<file path="config.mk">
export PLATFORM = asap7
export DESIGN_NAME = mul_sequencer
export DESIGN_NICKNAME = d
export VERILOG_FILES = /design/src/rtl/mul_sequencer.sv
export SDC_FILE = /design/constraint.sdc
export NUM_CORES = 1
export LEC_CHECK = 0
export ABC_CLOCK_PERIOD_IN_PS = 595
export BUFFER_PORTS_ARGS = -buffer_cell BUFx3_ASAP7_75t_R
export CAP_MARGIN = 20
export CORE_MARGIN = 1
export CORE_UTILIZATION = 64
export CORNER = BC
export CTS_BUF_LIST = BUFx8_ASAP7_75t_R
export DETAILED_ROUTE_END_ITERATION = 7
export PLACE_DENSITY = 0.85
export SLEW_MARGIN = 20
export SYNTH_ARGS = -nofsm -noshare
export SYNTH_HDL_FRONTEND = slang
export SYNTH_SLANG_ARGS = --single-unit
</file>
<file path="constraint.sdc">
# times in ps, capacitances in fF
create_clock -name clk -period 595 [get_ports clk]
set_input_delay 29.75 -clock clk [delete_from_list [all_inputs] [get_ports clk]]
set_output_delay 29.75 -clock clk [all_outputs]
set_load 3 [all_outputs]
</file>
<file path="src/rtl/mul_sequencer.sv">
// Iterative radix-2 shift-add multiplier for DLX MULT/MULTU, with its own sequencing FSM.
// Optional early termination on an exhausted multiplier: define MUL_SEQ_EARLY_TERM_EN.
module mul_sequencer #(
  parameter int WIDTH = 32,
  parameter int CNT_W = 5
) (
  input  logic             clk,
  input  logic             reset,
  input  logic             start,
  input  logic             mulSigned,
  input  logic [WIDTH-1:0] opA,
  input  logic [WIDTH-1:0] opB,
  output logic             stall,
  output logic             busy,
  output logic             done,
  output logic [WIDTH-1:0] productLo,
  output logic [WIDTH-1:0] productHi
);

  typedef enum logic [1:0] {
    S_IDLE,
    S_RUN,
    S_DONE
  } state_t;

  localparam logic [CNT_W-1:0] LAST_CNT = CNT_W'(WIDTH - 1);

  state_t             state;
  logic [2*WIDTH-1:0] mcand;
  logic [2*WIDTH-1:0] acc;
  logic [WIDTH-1:0]   mplier;
  logic [CNT_W-1:0]   counter;
  logic               neg_res;

  logic [WIDTH-1:0]   mag_a;
  logic [WIDTH-1:0]   mag_b;
  logic [2*WIDTH-1:0] acc_next;
  logic [2*WIDTH-1:0] result;
  logic               last_iter;

  // NOTE: every signal driven here gets a value on every path, so no latches are inferred.
  always_comb begin
    mag_a    = (mulSigned && opA[WIDTH-1]) ? -opA : opA;
    mag_b    = (mulSigned && opB[WIDTH-1]) ? -opB : opB;
    acc_next = mplier[0] ? acc + mcand : acc;
    result   = neg_res ? -acc_next : acc_next;
`ifdef MUL_SEQ_EARLY_TERM_EN
    last_iter = (counter == LAST_CNT) || ((mplier >> 1) == '0);
`else
    last_iter = (counter == LAST_CNT);
`endif
    // Freeze the pipeline in the start cycle itself, not one cycle later.
    stall = ((state == S_IDLE) && start) || (state == S_RUN);
  end

  // NOTE: all state uses non-blocking assignments so every register samples pre-edge values.
  // NOTE: the datapath registers are reset too; the products must read 0 after any reset.
  always_ff @(posedge clk or posedge reset) begin
    if (reset) begin
      state     <= S_IDLE;
      busy      <= 1'b0;
      done      <= 1'b0;
      productLo <= '0;
      productHi <= '0;
      mcand     <= '0;
      acc       <= '0;
      mplier    <= '0;
      counter   <= '0;
      neg_res   <= 1'b0;
    end else begin
      case (state)
        S_IDLE: begin
          done <= 1'b0;
          if (start) begin
            mcand   <= {{WIDTH{1'b0}}, mag_a};
            mplier  <= mag_b;
            neg_res <= mulSigned & (opA[WIDTH-1] ^ opB[WIDTH-1]);
            acc     <= '0;
            counter <= '0;
            busy    <= 1'b1;
            state   <= S_RUN;
          end
        end
        S_RUN: begin
          acc     <= acc_next;
          mcand   <= mcand << 1;
          mplier  <= mplier >> 1;
          counter <= counter + CNT_W'(1);
          if (last_iter) begin
            {productHi, productLo} <= result;
            busy  <= 1'b0;
            done  <= 1'b1;
            state <= S_DONE;
          end
        end
        S_DONE: begin
          // A start seen here is dropped; the pipeline re-presents it once unfrozen.
          done  <= 1'b0;
          state <= S_IDLE;
        end
        default: begin
          busy  <= 1'b0;
          done  <= 1'b0;
          state <= S_IDLE;
        end
      endcase
    end
  end

endmodule

</file>
<file path="asap7_excerpts/config.mk">
# Excerpt of asap7/config.mk
# The design's config.mk overrides what is set with ?=.
export DONT_USE_CELLS          = *x1p*_ASAP7* *xp*_ASAP7*
export DONT_USE_CELLS          += SDF* ICG*
export PLACE_DENSITY ?= 0.60
export MIN_ROUTING_LAYER       ?= M2
export MIN_CLK_ROUTING_LAYER   ?= M4
export MAX_ROUTING_LAYER       ?= M7
</file>
<file path="asap7_excerpts/tech.lef">
# Excerpt of asap7/lef/asap7_tech_1x_201209.lef
LAYER M2
  TYPE ROUTING ;
  DIRECTION HORIZONTAL ;
  WIDTH 0.018 ;
  PITCH 0.045 0.036 ;
END M2
LAYER M3
  TYPE ROUTING ;
  DIRECTION VERTICAL ;
  PITCH 0.036 ;
  WIDTH 0.018 ;
END M3
LAYER M4
  TYPE ROUTING ;
  DIRECTION HORIZONTAL ;
  PITCH 0.048 ;
  WIDTH 0.024 ;
END M4
LAYER M5
  TYPE ROUTING ;
  DIRECTION VERTICAL ;
  PITCH 0.048 ;
  WIDTH 0.024 ;
END M5
LAYER M6
  TYPE ROUTING ;
  DIRECTION HORIZONTAL ;
  PITCH 0.064 ;
  WIDTH 0.032 ;
END M6
LAYER M7
  TYPE ROUTING ;
  DIRECTION VERTICAL ;
  PITCH 0.064 ;
  WIDTH 0.032 ;
  TYPE ROUTING ;
  DIRECTION VERTICAL ;
END M7
# Excerpt of asap7/lef/asap7sc7p5t_28_R_1x_220121a.lef
SITE asap7sc7p5t
  CLASS CORE ;
  SIZE 0.054 BY 0.270 ;
END asap7sc7p5t
</file>
<file path="asap7_excerpts/setRC.tcl">
# Excerpt of asap7/setRC.tcl
# kohm/um and fF/um, for estimates until the routed wires are extracted.
set_layer_rc -layer M2 -resistance 4.62311E-02 -capacitance 1.84542E-01
set_layer_rc -layer M3 -resistance 3.63251E-02 -capacitance 1.53955E-01
set_layer_rc -layer M4 -resistance 2.03083E-02 -capacitance 1.89434E-01
set_layer_rc -layer M5 -resistance 1.93005E-02 -capacitance 1.71593E-01
set_layer_rc -layer M6 -resistance 1.18619E-02 -capacitance 1.76146E-01
set_layer_rc -layer M7 -resistance 1.25311E-02 -capacitance 1.47030E-01
set_wire_rc -signal -resistance 3.23151E-02 -capacitance 1.73323E-01
set_wire_rc -clock -resistance 5.13971E-02 -capacitance 1.44549E-01
</file>
<file path="asap7_excerpts/cells.lib">
/* Excerpt of the cell library that the flow read, with its values unchanged. It holds, for a
   selection of cell families, the type with the most total area after synthesis (run 1). It also
   covers part of the worst setup path after layout (run 1). Delay tables are given for some arcs of
   that path. Of an arc's conditions, only those that set its delay on the path are kept. Further
   tables are examples, with their first few index points only. All files have the units and
   conditions of the first. Other cells, attributes and tables are omitted. */
/* asap7/lib/NLDM/asap7sc7p5t_SIMPLE_RVT_FF_nldm_211120.lib.gz */
library (asap7sc7p5t_SIMPLE_RVT_FF_nldm_250407) {
  delay_model : table_lookup;
  capacitive_load_unit (1,ff);
  leakage_power_unit : "1pW";
  time_unit : "1ps";
  voltage_unit : "1V";
  nom_temperature : 0;
  nom_voltage : 0.77;
  operating_conditions (FF_0.77_0) {
    process : 1;
    temperature : 0;
    voltage : 0.77;
  }
  lu_table_template (delay_template_7x7) {
    variable_1 : input_net_transition;
    variable_2 : total_output_net_capacitance;
  }
  cell (AND2x2_ASAP7_75t_R) {
    area : 0.08748;
    cell_leakage_power : 91.3895;
    leakage_power () {
      value : 91.3895;
    }
    pin (Y) {
      direction : output;
      function : "(A * B)";
    }
    pin (A) {
      direction : input;
      capacitance : 0.565527;
    }
    pin (B) {
      direction : input;
      capacitance : 0.577011;
    }
  }
  cell (AND5x1_ASAP7_75t_R) {
    area : 0.11664;
    pin (Y) {
      direction : output;
      function : "(A * B * C * D * E)";
      timing () {
        related_pin : "E";
        timing_sense : positive_unate;
        timing_type : combinational;
        cell_fall (delay_template_7x7) {
          index_1 ("5, 10, 20, 40, 80, 160, 320");
          index_2 ("5.76, 11.52, 23.04, 46.08, 92.16, 184.32, 368.64");
          values ( \
            "28.9746, 42.4572, 69.1685, 122.426, 228.866, 441.627, 867.31", \
            "30.6769, 44.174, 70.8789, 124.141, 230.58, 443.361, 869.023", \
            "34.0795, 47.5632, 74.2915, 127.564, 234.02, 446.781, 872.224", \
            "39.9215, 53.4149, 80.1394, 133.422, 239.832, 452.615, 878.234", \
            "48.3231, 61.8592, 88.6008, 141.857, 248.277, 461.134, 886.497", \
            "60.338, 73.8192, 100.591, 153.924, 260.343, 473.23, 898.715", \
            "77.9633, 91.5107, 118.235, 171.527, 278.086, 490.85, 916.473" \
          );
        }
      }
    }
    pin (A) {
      direction : input;
      capacitance : 0.565781;
    }
    pin (B) {
      direction : input;
      capacitance : 0.521039;
    }
    pin (C) {
      direction : input;
      capacitance : 0.519626;
    }
    pin (D) {
      direction : input;
      capacitance : 0.519304;
    }
    pin (E) {
      direction : input;
      capacitance : 0.560405;
    }
  }
  cell (FAx1_ASAP7_75t_R) {
    area : 0.20412;
    pin (CON) {
      direction : output;
      function : "(!A * !B) + (!A * !CI) + (!B * !CI)";
      timing () {
        related_pin : "B";
        timing_sense : negative_unate;
        timing_type : combinational;
        when : "(A * !CI)";
        cell_fall (delay_template_7x7) {
          index_1 ("5, 10, 20, 40, 80, 160, 320");
          index_2 ("0.72, 1.44, 2.88, 5.76, 11.52, 23.04, 46.08");
          values ( \
            "12.1861, 15.2073, 21.0889, 32.6636, 55.6638, 101.554, 193.231", \
            "13.5649, 16.6264, 22.5406, 34.1489, 57.1813, 103.072, 194.743", \
            "16.4631, 19.5495, 25.5166, 37.1757, 60.2426, 106.16, 197.9", \
            "20.6092, 24.6017, 31.4497, 43.2832, 66.3856, 112.353, 204.113", \
            "25.8589, 31.0732, 40.0173, 54.7213, 78.7286, 124.796, 216.546", \
            "32.4544, 39.1303, 50.9079, 70.1177, 100.903, 149.663, 241.499", \
            "40.5591, 49.2932, 64.423, 89.4642, 129.897, 192.978, 291.575" \
          );
        }
      }
    }
    pin (SN) {
      direction : output;
      function : "(A * B * !CI) + (A * !B * CI) + (!A * B * CI) + (!A * !B * !CI)";
    }
    pin (A) {
      direction : input;
      capacitance : 2.04328;
    }
    pin (B) {
      direction : input;
      capacitance : 2.24198;
    }
    pin (CI) {
      direction : input;
      capacitance : 1.65129;
    }
  }
  cell (NAND2x1_ASAP7_75t_R) {
    area : 0.08748;
    cell_leakage_power : 73.0228;
    leakage_power () {
      value : 73.0228;
    }
    pin (Y) {
      direction : output;
      function : "(!A) + (!B)";
    }
    pin (A) {
      direction : input;
      capacitance : 1.07898;
    }
    pin (B) {
      direction : input;
      capacitance : 1.08055;
    }
  }
  cell (XNOR2x2_ASAP7_75t_R) {
    area : 0.16038;
    cell_leakage_power : 154.365;
    leakage_power () {
      value : 154.365;
    }
    pin (Y) {
      direction : output;
      function : "(A * B) + (!A * !B)";
    }
    pin (A) {
      direction : input;
      capacitance : 1.08224;
    }
    pin (B) {
      direction : input;
      capacitance : 1.01434;
    }
  }
}
/* asap7/lib/NLDM/asap7sc7p5t_SEQ_RVT_FF_nldm_220123.lib */
library (asap7sc7p5t_SEQ_RVT_FF_nldm_220123) {
  power_lut_template (passive_power_template_7x1) {
    variable_1 : input_transition_time;
  }
  cell (DFFASRHQNx1_ASAP7_75t_R) {
    area : 0.37908;
    leakage_power () {
      value : 190.671;
    }
    pin (QN) {
      direction : output;
      function : "IQN";
    }
    pin (CLK) {
      direction : input;
      capacitance : 0.503152;
      internal_power () {
        when : "(!D * !RESETN * !SETN * !QN)";
        rise_power (passive_power_template_7x1) {
          index_1 ("5, 10");
          values ( \
            "0.3345, 0.32966" \
          );
        }
      }
    }
    pin (D) {
      direction : input;
      capacitance : 0.623429;
    }
    pin (RESETN) {
      direction : input;
      capacitance : 0.802909;
    }
    pin (SETN) {
      direction : input;
      capacitance : 1.16446;
    }
    ff (IQN,IQNN) {
      clear : "!SETN";
      clocked_on : "CLK";
      next_state : "!D";
      preset : "!RESETN";
    }
  }
}
</file>
# Cells and area after synthesis (run 1), for the excerpt's cell types
synth_cell_usage:
  columns: ["cell", "count", "area_um2"]
  rows:
  - ["DFFASRHQNx1", 234, 88.705]
  - ["XNOR2x2", 143, 22.934]
  - ["NAND2x1", 202, 17.671]
  - ["AND2x2", 168, 14.697]
  - ["AND5x1", 22, 2.566]
  - ["FAx1", 1, 0.204]
  - ["other types (50)", 2038, 215.988]
  - ["total", 2808, 362.765]

# Worst setup path after layout (run 1), arc by arc
# With extracted wires. A load is pins plus wire; the timer also models wire resistance, so a delay can differ from the table's value at that load.
layout_launch:
  kind: "reg2reg"
  launch_clock_arrival_ps: 68.3
layout_arcs:
  columns: ["cell", "arc", "edge_in_out", "wire_delay_in_ps", "input_slew_ps", "fanout", "load_cap_fF", "cell_delay_ps", "out_arrival_ps"]
  rows:
  - ["DFFASRHQNx1", "CLK -> QN", "rise -> fall", 0.0, 11.6, 8, 7.67, 63.3, 131.6]
  - ["INVx1", "A -> Y", "fall -> rise", 0.3, 51.5, 3, 3.97, 27.1, 159.0]
  - ["FAx1", "B -> CON", "rise -> fall", 0.6, 36.3, 3, 3.79, 34.0, 193.6]
  - ["OAI21x1", "B -> Y", "fall -> rise", 0.3, 47.2, 2, 1.80, 14.0, 207.9]
  - ["AOI211x1", "A1 -> Y", "rise -> fall", 0.1, 28.3, 3, 3.01, 25.0, 233.0]
  - ["OR5x1", "C -> Y", "fall -> fall", 0.4, 39.2, 7, 8.91, 59.4, 292.8]
  - ["AND5x1", "E -> Y", "fall -> fall", 1.4, 55.9, 1, 0.74, 31.5, 325.7]
  - ["AO21x1", "B -> Y", "fall -> fall", 0.1, 8.9, 2, 2.19, 19.9, 345.7]
  - ["OR4x1", "B -> Y", "fall -> fall", 0.1, 14.8, 1, 0.61, 25.3, 371.1]
  - ["OR5x1", "D -> Y", "fall -> fall", 0.0, 9.2, 3, 3.54, 41.7, 412.8]
  - ["OR3x1", "C -> Y", "fall -> fall", 0.8, 27.2, 4, 2.90, 30.1, 443.7]
  - ["OR5x1", "B -> Y", "fall -> fall", 0.3, 19.8, 4, 4.12, 42.1, 486.1]
  - ["OR4x1", "A -> Y", "fall -> fall", 1.2, 30.8, 4, 4.51, 40.0, 527.2]
  - ["NAND3x1", "C -> Y", "fall -> rise", 0.5, 30.4, 1, 0.55, 18.1, 545.9]
  - ["OA211x2", "C -> Y", "rise -> rise", 0.0, 20.4, 1, 0.77, 21.0, 566.9]
layout_path_end:
  arrival_ps: 567.0
  required_ps: 646.8
  slack_ps: 79.8

==> results of run 1 <==
-- worst max-delay path by stage --
stage,startpoint,end,slack [ps]
final,acc[1],productHi[21],80
after CTS,acc[1],productHi[21],85
after global routing,acc[1],productHi[21],68
after floorplan,reset,acc[0],121
after detailed placement,acc[1],productHi[21],92
after global placement,acc[1],productHi[21],96
-- report_power, final --
part | total, mW | internal, mW | switching [mW] | leakage (nW)
sequential | 1.36 | 0.884 | 0.477 | 25.6
combinational | 3.72 | 1.75 | 1.97 | 192
clock | 0.510 | 0.274 | 0.236 | 5.85
total | 5.59 | 2.91 | 2.68 | 224
-- placed cells by master (no fill, tap or decap), drive strengths merged, types with 44 or more instances in the layout --
cell type / netlist / layout
OR2: 80 / 80
OR3: 132 / 132
OA222: 67 / 67
AO21: 123 / 123
INV: 256 / 272
NOR2: 95 / 95
OA211: 58 / 58
AO32: 79 / 79
AOI21: 44 / 44
AOI211: 52 / 52
XNOR2: 146 / 146
DFFASRHQN: 234 / 234
OAI22: 48 / 48
AND4: 82 / 82
AND2: 170 / 170
OAI21: 68 / 68
OA21: 136 / 136
NAND2: 202 / 202
TIEHI: 1 / 234
BUF: 220 / 264
OR4: 70 / 70
AND3: 88 / 88
XOR2: 69 / 69
-- sequential cells by signal, indices dropped and copies added (netlist names) --
name	count
busy	1
counter	5
productHi	32
mplier	32
done	1
productLo	32
state	2
mcand	64
neg_res	1
acc	64
-- cell families (layout without fill, tap and decap cells) --
family                     after synthesis  after routing  synth area share [%]
and+or+nand+nor                       1048           1048                  28.0
AOI/OAI and AO/OA                      812            812                  29.3
buffers and inverters                  476            536                  7.88
DFF                                    234            234                  24.5
xor gates and xnor gates               215            215                  9.52
adders and majority gates               22             22                 0.816
other                                    1            234                0.0121
-- repair_timing --
item / CTS / global route
endpoints found under the hold margin: 104 / 0
hold buffers: 77 / 0
setup buffers: 0 / 0
-- worst max-delay path: cells and delay by family, from the launching register on --
| family | cells | cell delay [ps] |
|---|---|---|
| compound gates | 4 | 80 |
| fa+ha+maj | 1 | 34 |
| simple gates | 8 | 288 |
| flops | 1 | 63 |
| buf+inv | 1 | 27 |
-- Yosys cell counts (22+ instances only) --
| library cell | instances | share of area [%] |
|---|---|---|
| NAND2x1 | 202 | 4.9 |
| OAI21x1 | 68 | 2.2 |
| BUFx2 | 179 | 3.6 |
| DFFASRHQNx1 | 234 | 24 |
| OR2x2 | 80 | 1.9 |
| OA222x2 | 67 | 3.2 |
| AO21x1 | 123 | 3.0 |
| AOI211x1 | 52 | 2.5 |
| NAND3x1 | 35 | 1.5 |
| AOI21x1 | 44 | 1.4 |
| OR5x1 | 37 | 1.2 |
| INVx1 | 256 | 3.1 |
| XNOR2x2 | 143 | 6.3 |
| OA211x2 | 58 | 1.9 |
| BUFx3 | 27 | 0.65 |
| OAI22x1 | 48 | 1.9 |
| OR3x1 | 131 | 3.2 |
| OR4x1 | 70 | 2.0 |
| AND4x1 | 77 | 2.2 |
| NOR3x1 | 30 | 1.3 |
| AND3x1 | 87 | 2.1 |
| AND2x2 | 168 | 4.1 |
| NOR2x1 | 95 | 2.3 |
| OA21x2 | 136 | 3.8 |
| XOR2x2 | 68 | 3.0 |
| AND5x1 | 22 | 0.71 |
| AO32x1 | 79 | 2.5 |
| AO221x1 | 36 | 1.4 |
-- layer usage --
layer	share of wire [%]	track usage [%]	wire, um
M2	30	37.4	2840
M3	47	33.0	4530
M4	20	7.68	1900
M5	3.1	3.05	294
M6	0.11	0	11
M7	0	0	0
-- per-stage QoR --
stage               hold WS, ps  total power [mW]
detailed placement         40.0              4.99
floorplan                  34.3              4.55
global placement           39.9              4.93
CTS                       0.379              5.51
finish                     2.49              5.59
global route               4.69              5.72
-- cell type report --
class / count / share of cell area (%)
flip-flops and latches: 234 / 22.9
clock inverters: 16 / 0.241
repair buffers: 229 / 5.00
inverters: 256 / 2.91
tie cells: 234 / 2.64
clock buffers: 35 / 1.58
multi-input cells: 2097 / 63.4
well taps: 174 / 1.31
==> impl_metrics.yaml, run 1 <==
synthesis:
  yosysWarnings: 1
  synth.distinct_cells: 56
  postSynth.asyncResetShare_pct: 100
  synth_cells: 2808
  synth_seq_area_share_pct: 24.5
  ys.flop_type: "DFFASRHQNx1"
  syn_area_per_cell_sq_um: 0.129
  syn_area_sq_um: 363
  ys_ff_latch: 234
timing:
  hold_viol: 0
  max_freq_ghz: 1.94
  relSlewSlack_pct: 36.6
  fin_worst_skew_ps: 6.04
  tightest_slew_ps: 203
  finalWorstPathRequiredPeriod_ps: 515
  finalSetupTns_ps: 0
  setup_violations: 0
  slew_violations: 0
  rsz0062_at_grt: "false"
  finalCritPeriodShare_pct: 86.6
  setup_slack_ps: 79.8
floorplan:
  start_util_pct: 65.0
  die_area_sq_um: 666
  fp-row-count: 87
  fp.dieW_um: 25.8
  die_height_um: 25.8
  core_sq_um: 558
  io_pins: 135
clock_tree:
  cts_tree: "built"
  clock_path_buffers: 3
  path_clk_slew_ps: 12
  cts_buffers: 30
  h-tree-depth: 1
  cts_resized: 0
  insertion_delay_ps: 69
  cts.sinks: 234
  root_buffer: "BUFx8"
power:
  max-vdd-ir-drop_mv: 5.02
  p_per_area_nw_per_um2: 14400
  p_leak_nw: 224
setup_path:
  startpoint_type: "register"
  crit_type: "reg -> reg"
  critPathRequiredTime_ps: 647
  worstRegToRegCells: 14
  worstPathMaxFanout: 8
  max_stage_delay_ps: 63
  reg2reg_slack_ps: 80
  arrival_ps: 567
  reg2reg_from: "acc[1]"
  crit_chain: "INVx1, FAx1, OAI21x1, AOI211x1, OR5x1, AND5x1, AO21x1, OR4x1, OR5x1, OR3x1, OR5x1, OR4x1, NAND3x1, OA211x2"
  slowest_stage: "DFFASRHQNx1"
  r2r_end: "productHi[21]"
  crit_top_cell: "OR5x1"
  cp-end-kind: "register"
detailed_routing:
  via_per_inst: 9.27
  routed-via-count: 30361
  wl_per_cell_um: 2.92
  routed_wl_mm: 9.57
  drc: 0
  drt_iter0_drc: 899
  antenna_left: 0
  first_pass_iters: 6
global_routing:
  grt_use_total_pct: 16.6
  grt_max_degree: 77
  grt_pass1_wl_mm: 14.3
  grt_pass1_vias: 26253
  grt_overflow_total: 0
layout:
  post_layout_nonfiller_instances: 3275
  fin_nets: 3151
  n_antenna_cell: 0
  final_util_pct: 69.4
  n_fill_cell: 2746
  multi_input_area_sq_um: 245
  drive_gt1_share_pct: 35.7
  regArea_sq_um: 88.7
  syn_to_final_growth_pct: 6.74
  design_area_sq_um: 387
status:
  run_status: "finished clean"
job:
  max-cap-violations: 0
min_path:
  hold_path.class: "in -> async"
placed_design:
  placed_area_sq_um: 374
  preCtsSetupSlack_ps: 92.3
  io_buffers: 134
  place.detailed.hpwl_mm: 7.37
  gp_congestion: 0.695
  dp_cells: 3146
No activity file was read; power rests on OpenSTA's default activity.
==> run 2: changes to the inputs <==
Settings changed: PLACE_DENSITY 0.85 to unset, PLACE_DENSITY_LB_ADDON set to 0.05.
==> run 2 against run 1 <==
Effect of this change:
- utilization rose by 0.13 points
- sequential share of layout area barely moved
- first-iteration DRC count fell by 12%
- via count fell by 0.95%
- power rose by 0.46%
- register-to-register slack barely moved
- worst hold slack improved by 2.1 ps
- critical endpoint is now productHi[24]
- largest power group unchanged
- highest routed layer is now M7
==> impl_metrics.yaml, run 2 (synthesis gave the netlist of run 1 again) <==
setup_path:
  arrival_ps: 576
  max_stage_delay_ps: 64
  crit_type: "reg -> reg"
  critPathRequiredTime_ps: 657
  crit_chain: "INVx1, FAx1, OAI21x1, AOI211x1, OR5x1, NAND3x2, OA211x2, NOR3x1, OA31x2, OR2x2, OR5x2, OR4x1, OR5x1, OA211x2"
  critPathBufInv: 1
  startpoint_type: "register"
  cp-end-kind: "register"
  slowest_stage: "DFFASRHQNx1"
  worstPathMaxFanout: 8
  crit_family: "simple AND/OR/NAND/NOR gates"
power:
  p_per_area_nw_per_um2: 14500
  power_mw: 5.62
  clkPwrFrac_pct: 9.3
  switchingPower_mw: 2.68
  comb_power_share_pct: 66.6
  max-vdd-ir-drop_mv: 4.17
  sw_frac_of_total_pct: 47.8
  cellInternalPower_mw: 2.93
  p_leak_nw: 225
  power_frac_seq_pct: 24.0
clock_tree:
  cts_tree: "built"
  cts_hold_buf: 77
  clock_path_buffers: 3
  root_buffer: "BUFx8"
  insertion_delay_ps: 69
  h-tree-depth: 1
  cts_setup_buffers: 0
  path_clk_slew_ps: 12
  cts.sinks: 234
  cts_buffers: 29
  cts_resized: 0
detailed_routing:
  routed-via-count: 30073
  antenna_left: 0
  wl_per_cell_um: 3.03
  drc: 0
  drt_iter0_drc: 793
  routed_wl_mm: 9.93
  first_pass_iters: 6
  via_per_inst: 9.18
timing:
  relSlewSlack_pct: 24.1
  holdWs_ps: 4.61
  max_freq_ghz: 1.95
  rsz0062_at_grt: "false"
  setup_violations: 0
  fin_worst_skew_ps: 6.26
  setup_slack_ps: 80.9
  finalCritPeriodShare_pct: 86.4
  finalWorstPathRequiredPeriod_ps: 514
  finalSetupTns_ps: 0
  tightest_slew_ps: 243
  slew_violations: 0
  hold_viol: 0
status:
  run_status: "finished clean"
layout:
  final_util_pct: 69.5
  n_antenna_cell: 0
  top_regs: "acc: 64 flops, mcand: 64 flops"
  final_cell_mix: "INVx1 (260), DFFASRHQNx1 (234), TIEHIx1 (234), NAND2x1 (201), AND2x2 (168)"
  fin_nets: 3151
  syn_to_final_growth_pct: 6.94
  post_layout_nonfiller_instances: 3275
  final_common_cell: "INVx1"
  design_area_sq_um: 388
  drive_gt1_share_pct: 35.7
placed_design:
  gp_congestion: 0.696
  preCtsSetupSlack_ps: 90.4
  dp_cells: 3146
  place.detailed.hpwl_mm: 7.60
  placed_area_sq_um: 374
  io_buffers: 134
floorplan:
  die_area_sq_um: 666
  io_pins: 135
  fp-row-count: 87
  start_util_pct: 65.0
  die_height_um: 25.8
  fp.dieW_um: 25.8
  core_sq_um: 558
global_routing:
  grt_pass1_wl_mm: 14.7
  grt_overflow_total: 0
  grt_pass1_vias: 26144
  grt_use_total_pct: 17.3
  grt_max_degree: 108
min_path:
  hold_path.class: "in -> async"
job:
  max-cap-violations: 0
## run 2: area by class of cell
class                   instances  area, sq um
multi-input cells            2097          245
fillers                      2946          170
flip-flops and latches        234         88.7
repair buffers                230         19.9
inverters                     256         11.3
tie cells                     234         10.2
clock buffers                  38         6.65
well taps                     174         5.07
clock inverters                12        0.656
## run 2: layer usage
metal | vias up | share of wire (%) | wire length, um | global-route usage (%)
M1 | 10597 | - | - | -
M2 | 16521 | 31 | 3120 | 38.1
M3 | 2625 | 50 | 4950 | 35.9
M4 | 312 | 15 | 1460 | 5.88
M5 | 16 | 3.8 | 377 | 4.17
M6 | 2 | 0.22 | 22 | 0.0560
M7 | - | 0.010 | 1 | 0.0334
## run 2: path summary, 6_finish.rpt
| check | startpoint | end | slack, ps | cells past startpoint |
|---|---|---|---|---|
| min in group clk | opB[16] | mplier[16] | 6 | 5 |
| setup / recovery | acc[1] | productHi[24] | 81 | 14 |
| setup reg to reg | acc[1] | productHi[24] | 81 | 14 |
| hold / removal | reset | productLo[6] | 5 | 4 |
| max in group asynchronous | reset | mplier[2] | 423 | 6 |
| hold reg to reg | done | done | 41 | 1 |
## run 2: power by group through the flow
stage | logic, mW | clock network (mW) | registers [mW]
after global placement | 3.63 | 0 | 1.34
after detailed placement | 3.67 | 0 | 1.35
after global routing | 3.84 | 0.545 | 1.36
final | 3.74 | 0.525 | 1.35
after CTS | 3.69 | 0.524 | 1.34
after floorplan | 3.51 | 0 | 1.04
## run 2: worst reg2reg max path: stages (launching register included)
cell         delay (ps)
DFFASRHQNx1          64
INVx1                27
FAx1                 33
OAI21x1              14
AOI211x1             23
OR5x1                62
NAND3x2              36
OA211x2              29
NOR3x1               12
OA31x2               25
OR2x2                22
OR5x2                46
OR4x1                50
OR5x1                37
OA211x2              27
==> run 3: changes to the inputs <==
Settings changed: CORE_UTILIZATION 64 to 63, CTS_BUF_LIST BUFx8_ASAP7_75t_R to unset.
==> run 3 against run 2 <==
Effect of this change:
- die area is 1.5% higher
- clock power is 12% lower
- maximum frequency is 0.27% higher
- worst hold slack worse by 2.9 ps
- wire length hardly changed
==> impl_metrics.yaml, run 3 (synthesis gave the netlist of run 1 again) <==
placed_design:
  placed_area_sq_um: 374
  gp_congestion: 0.676
  preCtsSetupSlack_ps: 90.9
  dp_cells: 3151
  place.detailed.hpwl_mm: 7.70
  io_buffers: 134
layout:
  regArea_sq_um: 88.7
  n_fill_cell: 3067
  syn_to_final_growth_pct: 6.35
  fin_nets: 3136
  top_regs: "acc: 64 flops, mcand: 64 flops"
  final_util_pct: 67.9
  final_cell_mix: "INVx1 (253), DFFASRHQNx1 (234), TIEHIx1 (234), NAND2x1 (201), AND2x2 (168)"
  design_area_sq_um: 386
  post_layout_nonfiller_instances: 3251
  n_antenna_cell: 0
  final_common_cell: "INVx1"
  drive_gt1_share_pct: 35.4
  multi_input_area_sq_um: 245
floorplan:
  start_util_pct: 63.8
  core_sq_um: 568
  fp-row-count: 88
  io_pins: 135
  die_area_sq_um: 676
  fp.dieW_um: 26.0
  die_height_um: 26.0
detailed_routing:
  first_pass_iters: 4
  drt_iter0_drc: 892
  routed-via-count: 30086
  antenna_left: 0
  wl_per_cell_um: 3.05
  drc: 0
  routed_wl_mm: 9.92
  via_per_inst: 9.25
timing:
  relSlewSlack_pct: 17.9
  hold_viol: 0
  setup_violations: 0
  finalWorstPathRequiredPeriod_ps: 513
  finalCritPeriodShare_pct: 86.2
  tightest_slew_ps: 263
  max_freq_ghz: 1.95
  fin_worst_skew_ps: 7.43
  slew_violations: 0
  finalSetupTns_ps: 0
  rsz0062_at_grt: "false"
  setup_slack_ps: 82.3
power:
  cellInternalPower_mw: 2.86
  p_per_area_nw_per_um2: 14400
  comb_power_share_pct: 67.3
  switchingPower_mw: 2.68
  clkPwrFrac_pct: 8.3
  p_leak_nw: 223
  sw_frac_of_total_pct: 48.4
  power_frac_seq_pct: 24.4
  max-vdd-ir-drop_mv: 5.28
global_routing:
  grt_max_degree: 97
  grt_use_m3_pct: 35.4
  grtUsagem2_pct: 38.2
  top_usage_layer: "M2"
  grt_pass1_vias: 26153
  grt_use_total_pct: 17.2
  grt_overflow_total: 0
  use_m4_pct: 4.90
  grt_pass1_wl_mm: 14.7
clock_tree:
  cts.sinks: 234
  h-tree-depth: 1
  cts_setup_buffers: 0
  cts_resized: 0
  cts_buffers: 15
  root_buffer: "BUFx8"
  cts_tree: "built"
  insertion_delay_ps: 68
  cts_hold_buf: 73
  path_clk_slew_ps: 17
  clock_path_buffers: 3
setup_path:
  crit_type: "reg -> reg"
  cp-end-kind: "register"
  startpoint_type: "register"
  worstPathMaxFanout: 8
  arrival_ps: 563
  critPathRequiredTime_ps: 645
status:
  run_status: "finished clean"
job:
  max-cap-violations: 0
min_path:
  hold_path.class: "in -> reg"
run 3: cell types whose count changed in the layout (fill, tap and decap cells not counted), sizes merged:
cell,change
CKINVDC,+1
BUF,-22
INV,-5
run 3: final timing paths:
| kind | startpoint | end | slack [ps] | depth (start not counted) |
|---|---|---|---|---|
| worst max register to register | acc[1] | productHi[21] | 82 | 14 |
| max in group asynchronous | reset | counter[0] | 416 | 6 |
| worst min register to register | done | done | 41 | 1 |
| worst max-delay path | acc[1] | productHi[21] | 82 | 14 |
| worst min-delay path | start | state[0] | 2 | 3 |
| min in group asynchronous | reset | productLo[12] | 7 | 4 |
run 3: cell type report:
type,count,area share (%)
inverter,256,2.92
clock inverter,8,0.249
clock buffer,17,1.20
multi-input combinational,2097,63.6
tie,234,2.65
timing repair buffer,229,5.02
sequential,234,23.0
tap,176,1.33
run 3: power by group through the flow:
| stage | registers (mW) | logic (mW) | clock network, mW |
|---|---|---|---|
| finish | 1.35 | 3.73 | 0.461 |
| global route | 1.37 | 3.84 | 0.477 |
| CTS | 1.34 | 3.68 | 0.461 |
| detailed placement | 1.35 | 3.67 | 0 |
| global placement | 1.35 | 3.63 | 0 |
| floorplan | 1.04 | 3.51 | 0 |
run 3: critical path, stage by stage, from the launching register on:
cell	delay, ps
DFFASRHQNx1	63
INVx1	26
FAx1	33
OAI21x1	14
AOI211x1	23
OR5x1	62
AND5x1	34
AO21x1	20
OR4x1	25
OR5x1	40
OR3x1	30
OR5x1	41
OR4x1	39
NAND3x1	18
OA211x2	21
run 3: metal layers:
layer / vias up / routed length (um) / part of all wire, %
M7: - / 26 / 0.26
M6: 6 / 12 / 0.12
M5: 14 / 458 / 4.6
M4: 309 / 1450 / 15
M3: 2684 / 4890 / 49
M2: 16518 / 3090 / 31
M1: 10555 / - / -
run 3: metrics by stage:
| stage | power, mW | hold WS [ps] |
|---|---|---|
| 6_report | 5.54 | 1.75 |
| 5_1_grt | 5.69 | 0.860 |
| 3_3_place_gp | 4.97 | 40.3 |
| 2_1_floorplan | 4.55 | 34.3 |
| 4_1_cts | 5.49 | 0.0837 |
| 3_5_place_dp | 5.02 | 40.2 |
